$ cat src/rtl/serial_frame_ctrl.sv
// Decodes start/port/length frame headers from a raw serial line and gates payload bits to the port demux.
// Payload bits reach SerOut combinationally while data_valid=1; a one-cycle done pulse follows the last one.
module serial_frame_ctrl #(
  parameter int PORT_W = 2,
  parameter int LEN_W  = 4
) (
  input  logic              clk,
  input  logic              rst,
  input  logic              SerIn,
  output logic [PORT_W-1:0] portnum,
  output logic              SerOut,
  output logic              data_valid,
  output logic              busy,
  output logic              done
);
  localparam int MAXW  = (PORT_W > LEN_W) ? PORT_W : LEN_W;
  localparam int CNT_W = $clog2(MAXW + 1);

  typedef enum logic [2:0] {IDLE, PORT, LEN, DATA, DONE} state_t;

  state_t            state_q, state_d;
  logic [CNT_W-1:0]  cnt_q, cnt_d;
  logic [PORT_W-1:0] port_sr_q, port_sr_d, portnum_q, portnum_d;
  logic [LEN_W-1:0]  len_sr_q, len_sr_d, rem_q, rem_d;
  logic              busy_q, dv_q, done_q;
  logic [PORT_W:0]   port_full;
  logic [LEN_W:0]    len_full;

  // Header fields assembled MSB first, including the bit currently on the line.
  assign port_full = {port_sr_q, SerIn};
  assign len_full  = {len_sr_q, SerIn};

  always_comb begin
    state_d   = state_q;
    cnt_d     = cnt_q;
    port_sr_d = port_sr_q;
    portnum_d = portnum_q;
    len_sr_d  = len_sr_q;
    rem_d     = rem_q;
    case (state_q)
      IDLE: begin
        if (!SerIn) begin
          state_d = PORT;
          cnt_d   = '0;
        end
      end
      PORT: begin
        port_sr_d = port_full[PORT_W-1:0];
        if (cnt_q == CNT_W'(PORT_W - 1)) begin
          portnum_d = port_full[PORT_W-1:0];
          cnt_d     = '0;
          state_d   = LEN;
        end else begin
          cnt_d = cnt_q + 1'b1;
        end
      end
      LEN: begin
        len_sr_d = len_full[LEN_W-1:0];
        if (cnt_q == CNT_W'(LEN_W - 1)) begin
          cnt_d = '0;
          if (len_full[LEN_W-1:0] == '0) begin
            state_d = DONE;
          end else begin
            rem_d   = len_full[LEN_W-1:0];
            state_d = DATA;
          end
        end else begin
          cnt_d = cnt_q + 1'b1;
        end
      end
      DATA: begin
        rem_d = rem_q - 1'b1;
        if (rem_q == LEN_W'(1)) state_d = DONE;
      end
      DONE:    state_d = IDLE;
      default: state_d = IDLE;
    endcase
  end

  // Outputs are registered from the next state so they line up with the state they describe.
  always_ff @(posedge clk or posedge rst) begin
    if (rst) begin
      state_q   <= IDLE;
      cnt_q     <= '0;
      port_sr_q <= '0;
      portnum_q <= '0;
      len_sr_q  <= '0;
      rem_q     <= '0;
      busy_q    <= 1'b0;
      dv_q      <= 1'b0;
      done_q    <= 1'b0;
    end else begin
      state_q   <= state_d;
      cnt_q     <= cnt_d;
      port_sr_q <= port_sr_d;
      portnum_q <= portnum_d;
      len_sr_q  <= len_sr_d;
      rem_q     <= rem_d;
      busy_q    <= (state_d != IDLE);
      dv_q      <= (state_d == DATA);
      done_q    <= (state_d == DONE);
    end
  end

  assign portnum    = portnum_q;
  assign data_valid = dv_q;
  assign busy       = busy_q;
  assign done       = done_q;
  assign SerOut     = SerIn & dv_q;

endmodule
$ cat config.mk
export PLATFORM = ihp-sg13g2
export DESIGN_NAME = serial_frame_ctrl
export DESIGN_NICKNAME = d
export VERILOG_FILES = /design/src/rtl/serial_frame_ctrl.sv
export SDC_FILE = /design/constraint.sdc
export NUM_CORES = 1
export LEC_CHECK = 0
export ABC_AREA = 1
export BUFFER_PORTS_ARGS = -buffer_cell sg13g2_buf_4
export CORE_AREA = 24 24 87 90
export CTS_CLUSTER_DIAMETER = 150
export DETAILED_ROUTE_END_ITERATION = 7
export DIE_AREA = 0 0 111 114
export SLEW_MARGIN = 20
export SYNTH_ARGS = -nofsm -noshare
export SYNTH_HDL_FRONTEND = slang
export SYNTH_SLANG_ARGS = --single-unit
$ cat constraint.sdc
create_clock -name clk -period 1.13 [get_ports clk]
set_input_delay 0.2825 -clock clk [delete_from_list [all_inputs] [get_ports clk]]
set_output_delay 0.2825 -clock clk [all_outputs]
set_load 0.1 [all_outputs]
== After elaboration in Yosys (flattened, before gate mapping) ==
Cells that the tools add are included.

* RAM bits: 0
* Output and inout bits: 6
* Memories: 0
* Input port bits: 3
* Bits in read-only memories: 0
* Flip-flop bits (word level): 19
* Latch bits: 0

* $add $sub $neg: 2
* Bitwise gates (word level): 1
* Multiply operators: 0
* Equality and inequality tests: 11
* Divide/modulo/power cells: 0
* Shifts and indexed selects: 0
* $lt $le $gt $ge: 0
* Mux-type cells: 13
* Reductions and logical operators: 8

{| class="wikitable"
|+ Operators with widths
! cell !! number
|-
| $mux 3 || 8
|-
| $eq 3x2->1 const B || 4
|-
| $pmux 3 s4 || 1
|-
| $pmux 3 s3 || 1
|-
| $mux 4 || 2
|-
| $pmux 4 s2 || 1
|-
| $eq 3x1->1 const B || 2
|-
| $ne 2x2->1 const B || 3
|-
| $reduce_bool 3->1 || 2
|-
| $eq 4x1->1 const B || 1
|-
| $logic_not 4->1 || 1
|-
| $reduce_and 2->1 || 2
|-
| $sub 4x1->4 const B || 1
|-
| $add 3x1->3 const B || 1
|-
| $eq 3x3->1 const B || 1
|-
| $logic_not 3->1 || 1
|-
| $reduce_and 3->1 || 1
|-
| $reduce_bool 2->1 || 1
|-
| $and 1x1->1 || 1
|}

== Logic depth before layout (Yosys ltp) ==
Gate-level depths: netlist of run 1.

* Depth in word-level cells: 5
* Depth in mapped cells: 7

== Worst setup path before layout of run 1 ==
No wires, ideal clock.

* Kind: register to output
* Start point: reg dv_q (netlist: data_valid)
* End point: out SerOut
* Cell stages (with the launch flop): 3
* Setup slack: -0.030 ns
* Data arrival time: 0.877 ns
* Cells stage by stage: dfrbpq_1 > nand2_1 > inv_1

* Longest elaborated chain between the ends: 1

{| class="wikitable"
|+ Ends and longest elaborated chain
! what !! RTL line !! source
|-
| start: declaration || 25 || <nowiki>logic busy_q, dv_q, done_q;</nowiki>
|-
| start signal: assignment || 100 || <nowiki>dv_q <= (state_d == DATA);</nowiki>
|-
| $and 1x1->1 || 109 || <nowiki>assign SerOut = SerIn & dv_q;</nowiki>
|-
| end: declaration || 11 || <nowiki>output logic SerOut,</nowiki>
|}

Every way passes these cells.

== Worst setup path after layout of run 1 ==
* Start point: reg cnt_q[0]
* End point: reg rem_q[0]

* Longest elaborated chain between the ends: 3

{| class="wikitable"
|+ Ends and longest elaborated chain
! what !! RTL line !! source
|-
| start: declaration || 22 || <nowiki>logic [CNT_W-1:0] cnt_q, cnt_d;</nowiki>
|-
| start signal: assignment || 94 || <nowiki>cnt_q <= cnt_d;</nowiki>
|-
| $eq 3x2->1 || 59 || <nowiki>if (cnt_q == CNT_W'(LEN_W - 1)) begin</nowiki>
|-
| $ne 2x2->1 (no line) || -- ||
|-
| $reduce_and 3->1 (no line) || -- ||
|-
| end signal: assignment || 98 || <nowiki>rem_q <= rem_d;</nowiki>
|-
| end: declaration || 24 || <nowiki>logic [LEN_W-1:0] len_sr_q, len_sr_d, rem_q, rem_d;</nowiki>
|}

Every way passes these cells.
A chain may end at the register's enable or synchronous reset.

==> reports/qor.csv, run 1 <==
metric,value,unit
outcome,finished clean,
tns,0,ns
r2r-start,cnt_q[0],
synthDistinctLibCells,21,
place_area,1890,um2
cp-endpoint,rem_q[0],
crit_fanout,7,
whs_path_depth,2,
drt_iter0_drc,56,
power.leakage,124,nW
fmax,1040,MHz
yosys.area.top_type_share,50.6,%
clk_latency,0.19,ns
io_buffer_count,8,
cts_setup_buffers,0,
rows,16,
top_usage_layer,Metal2,
avgSynthCellArea,14.4,um2
drt-wirelength-per-cell,18.5,um
yosys.area.top_type,dfrbpq_1,
nets,143,
place_congestion,0.489,
synth_area,1740,um2
relSlewSlack,93.2,%
grt_max_degree,9,
ant_nets,0,
reg2reg_slack,0.17,ns
design_area,1950,um2
numCtsBuffers,5,
cts_buffer_depth,2,
final-setup-viol-count,0,
grt_pass1_vias,778,
r2r_cells,6,
layout_min_cycle_time,0.958,ns
drc,0,
drv_fanout,0,
antenna_found_initial,0,
start_kind,flop,
use_metal3,5.57,%
ys_top_cells_by_count,"nand2_1 (26), nor2_1 (19), dfrbpq_1 (18)",
finalHoldViolCount,0,
rsz0062_at_grt,no,
metal2_usage,7.87,%
critPathRequiredTime,1.20,ns
hpwl,2.04,mm
vias_per_cell,5.40,
io_pins,9,
cts_hold_buf,0,
finalWirelength,2.59,mm
clkSlewWorstSetupHoldPaths,0.05,ns
die_x,111,um
core-area,3800,um2
worst_setup_path_end_kind,flop,
worstMarginPinSlew,0.171,ns
cp-startpoint,cnt_q[0],
post-route-period-util,84.8,%
cts_tree,done,
yosysWarnings,1,
max_cap_violations,0,
root_buffer,buf_2,
maxSlewViolCount,0,
hold_class,reg -> reg,
timing.hold.ws,0.303,ns
metal4_usage,0,%
synth_fp_nets,124,
power_per_cell_area,1440,nW/um2
grt_pass1_wl,4.44,mm
post_cts_resized,0,
r2r_end,rem_q[0],
cts_max_level,2,
synthToLayoutAreaGrowth,11.8,%
dr_wl_metal3,1.22,mm
ys_seq_area_share,50.6,%
peakVddDrop,10.0,mV
skew,0.00522,ns
synth_cells,121,
worstSetupPathType,reg -> reg,
crit_arrival,1.03,ns
die_area,12700,um2
die_height,114,um
overflow,0,
yosysMostFrequentCell,nand2_1,
start_util,45.8,%
num_vias,756,
yosys_register_bits,18,
nWellTaps,0,
first_pass_iters,4,
wl_metal4,38,um
track_usage,3.29,%
ys_top_cells_by_area,"dfrbpq_1 (51%), nand2_1 (11%), nor2_1 (7.9%), inv_1 (4.7%), o21ai_1 (4.7%)",
ys.flop_type,dfrbpq_1,
n_antenna_cell,0,
metal2_length,1.34,mm
drive_gt1_share,18.6,%
cts.sinks,18,
[where the power goes]
| part | switching [mW] | internal [mW] |
|---|---|---|
| clock network | 0.132 | 0.0930 |
| logic | 0.716 | 0.416 |
| registers | 0.170 | 1.28 |
[worst min-delay path by stage]
stage | start | to | slack (ns)
6_report | port_sr_q[0] | port_sr_q[0] | 0.30
5_1_grt | rst | portnum[0] | 0.33
4_1_cts | port_sr_q[0] | port_sr_q[0] | 0.30
3_5_place_dp | port_sr_q[0] | port_sr_q[0] | 0.29
3_3_place_gp | portnum[0] | portnum[0] | 0.28
2_1_floorplan | port_sr_q[0] | port_sr_q[0] | 0.27
[state kept, by name (all words and copies together) (netlist names)]
name and flops:
busy 1, cnt_q 3, data_valid 1, len_sr_q 3
port_sr_q 1, portnum 2, rem_q 4, state_q 3
[stage by stage]
stage | std cells | util [%] | power (mW) | setup WS (ns)
6_report | 140 | 51.2 | 2.81 | 0.172
5_1_grt | 140 | 51.2 | 3.00 | 0.0402
4_1_cts | 140 | 51.2 | 2.83 | 0.178
3_5_place_dp | 133 | 49.7 | 2.60 | 0.179
3_3_place_gp | 133 | 49.7 | 2.58 | 0.197
2_1_floorplan | 121 | - | 2.33 | 0.0178
[cells in the final DEF, fill, tap and decap left out]
master	count
nand3b_1	1
a21oi_1	6
nor4_1	1
inv_2	2
buf_4	8
xnor2_1	1
mux2_1	1
dfrbpq_1	18
mux2_2	1
o21ai_1	9
inv_4	1
buf_1	3
nand2_2	5
nand3_1	7
xor2_1	2
nor3_1	1
nor2_1	19
nand2_1	26
buf_2	7
inv_1	16
nor3_2	1
nor2b_2	1
nand2b_1	3
[cell families after synthesis]
| group | Yosys count | share of synthesized area, % |
|---|---|---|
| AOI/OAI and AO/OA | 15 | 7.81 |
| xor gates and xnor gates | 3 | 2.50 |
| buffers and inverters | 18 | 6.25 |
| DFF | 18 | 50.6 |
| muxes | 2 | 2.19 |
| and+or+nand+nor | 65 | 30.6 |
[cell type report]
type,instances,area [um2]
Fill cell,228,1860
Sequential cell,18,882
Multi-Input combinational cell,85,751
Timing Repair Buffer,13,156
Inverter,17,102
Clock buffer,5,45.4
Clock inverter,2,10.9
[routing by layer]
layer   share of wire, %  up-vias
Metal1                 -      429
Metal2                52      317
Metal3                47       10
Metal4               1.5        0
Metal5                 0        -
[worst max-delay path, stage by stage, from the launching register on]
cell and delay (ns):
dfrbpq_1 0.26, nand3_1 0.14, nor2_1 0.12, nand2_1 0.14
nand2_1 0.09, nand2_1 0.06, nand2_1 0.04
Note: power is estimated with default switching activity, not from simulation.
==> run 2: changes to the inputs <==
- clock period: 1.13 -> 1 ns (I/O delays scaled with it)
==> run 2 against run 1 <==
  * Maximum frequency is 5.2% higher
  * First-iteration DRC count increased by 54%
  * Combinational power increased by 17%
  * Core utilization rose by 0.91 points
  * Non-clock buffer count is 4 higher
  * Global-route usage grew 0.26 points
  * Sequential cell count did not move
  * Highest routed layer unchanged
  * Power up 15%
  * Count of clock-buffer cells in the layout stayed put
  * Register-to-register slack lost 0.08 ns
  * Design area rose by 1.8%
  * Hold slack got worse by 0.018 ns
==> reports/qor.csv, run 2 (synthesized netlist as in run 1, its figures left out) <==
metric,value,unit
outcome,finished clean,
antenna_found_initial,0,
critPathRequiredTime,1.08,ns
ant_nets,0,
finish.utilization,52.1,%
r2r-start,cnt_q[0],
io_buffer_count,8,
crit_arrival,1.00,ns
cts.sinks,18,
place_inst,135,
start_kind,flop,
mostFrequentLayoutCell,nand2_1,
register_area,884,um2
core-area,3800,um2
worstSetupPathType,reg -> reg,
cts_tree,done,
overflow,0,
relSlewSlack,92.8,%
drc,0,
dr_wl_metal3,1.31,mm
reg2reg_slack,0.09,ns
largest_register_ffs,4,
whs_path_depth,3,
place_ws,0.0620,ns
top_register,rem_q,
power_per_cell_area,1620,nW/um2
die_x,111,um
r2r_cells,6,
skew,0.00555,ns
peakVddDrop,11.8,mV
drt_iter0_drc,86,
nWellTaps,0,
num_vias,797,
rsz0062_at_grt,no,
grt_pass1_vias,835,
min_to,len_sr_q[0],
numCtsBuffers,5,
layout_min_cycle_time,0.910,ns
design_area,1980,um2
min_from,SerIn,
worstMarginPinSlew,0.181,ns
drt-wirelength-per-cell,18.8,um
clk_latency,0.20,ns
track_usage,3.55,%
start_util,45.8,%
worst_setup_path_end_kind,flop,
die_area,12700,um2
maxSlewViolCount,0,
clkSlewWorstSetupHoldPaths,0.06,ns
synthToLayoutAreaGrowth,13.7,%
drive_gt1_share,19.4,%
fin_cells,144,
die_height,114,um
vias_per_cell,5.53,
multiInputGateArea,755,um2
cts_max_level,2,
final-setup-viol-count,0,
grt_pass1_wl,4.83,mm
power.leakage,123,nW
place_congestion,0.492,
place_area,1910,um2
grt_max_degree,9,
hold_class,in -> reg,
finalHoldViolCount,0,
nets,147,
rows,16,
first_pass_iters,4,
metal2_length,1.34,mm
wl_metal4,59,um
root_buffer,buf_2,
cts_buffer_depth,2,
r2r_end,busy,
n_fill_cell,225,
n_antenna_cell,0,
io_pins,9,
cts_hold_buf,0,
final_cell_mix,"nand2_1 (25), nor2_1 (19), dfrbpq_1 (17), inv_1 (16), o21ai_1 (9)",
max_cap_violations,0,
fmax,1100,MHz
worst_slack,0.0895,ns
drv_fanout,0,
tns,0,ns
finalWirelength,2.71,mm
hpwl,2.11,mm
crit_fanout,5,
post-route-period-util,91.0,%
[run 2: cell type report]
cell class / count / share of cell area, %
inverter: 17 / 5.13
clock inverter: 2 / 0.549
timing repair buffer: 17 / 9.34
sequential: 18 / 44.6
clock buffer: 5 / 2.29
multi-input combinational: 85 / 38.1
[run 2: worst max-delay path by stage]
stage / from / endpoint / slack [ns] / depth (start not counted)
2_1_floorplan: data_valid / SerOut / -0.02 / 2
3_3_place_gp: SerIn / busy / 0.08 / 7
3_5_place_dp: SerIn / busy / 0.06 / 7
4_1_cts: cnt_q[1] / rem_q[0] / 0.08 / 6
5_1_grt: state_q[1] / cnt_q[1] / 0.008 / 5
6_report: cnt_q[0] / busy / 0.09 / 6
[run 2: repair_timing]
action | CTS | global route
setup buffers | 0 | 2
endpoints found under the setup margin | 0 | 5
gates resized for setup | 0 | 1
[run 2: stage by stage]
step / hold WS [ns] / power [mW]
final: 0.285 / 3.22
after detailed placement: 0.288 / 2.95
after global placement: 0.285 / 2.94
after floorplan: 0.268 / 2.63
after CTS: 0.293 / 3.23
after global routing: 0.300 / 3.45
[run 2: power by group]
| part | switching (mW) | internal [mW] |
|---|---|---|
| registers | 0.185 | 1.44 |
| logic | 0.836 | 0.485 |
| clock network | 0.163 | 0.105 |
[run 2: routing by layer]
metal | GRT usage (%) | vias to the layer above | part of all wire (%)
Metal1 | - | 444 | -
Metal2 | 8.29 | 336 | 49
Metal5 | 0 | - | 0
Metal3 | 6.17 | 17 | 48
Metal4 | 0 | 0 | 2.2
[run 2: critical path, stage by stage, from the launching register on]
cell,delay [ns]
dfrbpq_1,0.24
inv_1,0.05
nor3_1,0.16
nor2_1,0.10
nor2_1,0.06
nor2b_2,0.13
nand2_2,0.05
==> run 3: changes to the inputs <==
- MAX_ROUTING_LAYER: not set -> Metal4
==> run 3 against run 2 <==
  * Critical path depth is 1 higher
  * Routed wire length increased by 0.41%
  * Combinational power about the same
  * Count of clock-buffer cells in the layout unchanged
  * Core utilization did not move
==> reports/qor.csv, run 3 (synthesized netlist as in run 1, its figures left out) <==
metric,value,unit
cts.sinks,18,
largest_register_ffs,4,
nets,147,
top_register,rem_q,
final-setup-viol-count,0,
clk_latency,0.19,ns
power_per_cell_area,1620,nW/um2
crit_arrival,1.00,ns
rsz0062_at_grt,no,
hpwl,2.11,mm
drt-wirelength-per-cell,18.9,um
io_pins,9,
grt_pass1_wl,4.82,mm
maxSlewViolCount,0,
finish.utilization,52.1,%
die_x,111,um
first_pass_iters,4,
clkSlewWorstSetupHoldPaths,0.06,ns
worstSetupPathType,reg -> reg,
overflow,0,
post-route-period-util,91.5,%
drv_fanout,0,
n_fill_cell,225,
n_antenna_cell,0,
critPathRequiredTime,1.08,ns
relSlewSlack,92.7,%
ant_nets,0,
io_buffer_count,8,
cts_max_level,2,
crit_fanout,6,
num_vias,805,
fmax,1090,MHz
worst_slack,0.0846,ns
place_ws,0.0620,ns
worstMarginPinSlew,0.183,ns
antenna_found_initial,0,
grt_pass1_vias,839,
max_cap_violations,0,
tns,0,ns
core-area,3800,um2
synthToLayoutAreaGrowth,13.7,%
start_kind,flop,
start_util,45.8,%
cts_buffer_depth,2,
skew,0.00534,ns
cts_hold_buf,0,
track_usage,4.95,%
drt_iter0_drc,95,
place_congestion,0.607,
drc,0,
mostFrequentLayoutCell,nand2_1,
root_buffer,buf_2,
cts_tree,done,
rows,16,
outcome,finished clean,
vias_per_cell,5.59,
peakVddDrop,11.8,mV
finalHoldViolCount,0,
die_height,114,um
hold_class,in -> reg,
worst_setup_path_end_kind,flop,
nWellTaps,0,
power.leakage,123,nW
layout_min_cycle_time,0.915,ns
grt_max_degree,9,
die_area,12700,um2
drive_gt1_share,19.4,%
numCtsBuffers,5,
finalWirelength,2.72,mm
final_cell_mix,"nand2_1 (25), nor2_1 (19), dfrbpq_1 (17), inv_1 (16), o21ai_1 (9)",
==> run 3: what timing repair did <==
action	CTS	global route
setup buffers	0	2
endpoints found under the setup margin	0	4
gates resized for setup	0	1
==> run 3: layer usage <==
layer | vias to the layer above | global-route usage (%) | wire length, um
Metal3 | 19 | 6.17 | 1310
Metal4 | 0 | 0 | 70
Metal2 | 344 | 8.25 | 1340
Metal5 | - | - | 0
Metal1 | 442 | - | -
==> run 3: worst paths after layout <==
check	start	endpoint	slack, ns	cells past startpoint
setup / recovery	cnt_q[1]	busy	0.08	7
hold / removal	SerIn	len_sr_q[0]	0.29	3
setup reg to reg	cnt_q[1]	busy	0.08	7
hold reg to reg	port_sr_q[0]	port_sr_q[0]	0.31	2
max in group asynchronous	rst	data_valid	0.45	3
min in group asynchronous	rst	port_sr_q[0]	0.34	2
==> run 3: critical path: stages (launching register included) <==
cell and delay [ns]:
dfrbpq_1 0.25, nand2_1 0.07, nor2_1 0.11, nand3_1 0.14, buf_1 0.11, nand2_2 0.05, nor2b_2 0.04, nand2_2 0.03
==> run 3: metrics by stage <==
stage               cell area, um2  hold slack (ns)  std cells  power (mW)
floorplan                     1750            0.268        121        2.63
global placement              1910            0.285        135        2.94
detailed placement            1910            0.288        135        2.95
CTS                           1960            0.293        142        3.23
global route                  1980            0.300        144        3.45
finish                        1980            0.288        144        3.22
==> run 3: final cells by class <==
type	count	area (um2)	share of cell area, %
Inverter	17	102	5.13
Sequential cell	18	884	44.6
Clock inverter	2	10.9	0.549
Timing Repair Buffer	17	185	9.34
Clock buffer	5	45.4	2.29
Multi-Input combinational cell	85	755	38.1
==> run 3: power by group <==
part | internal, mW | total, mW | switching (mW)
clock | 0.105 | 0.265 | 0.160
combinational | 0.485 | 1.32 | 0.835
sequential | 1.45 | 1.63 | 0.186
total | 2.04 | 3.22 | 1.18
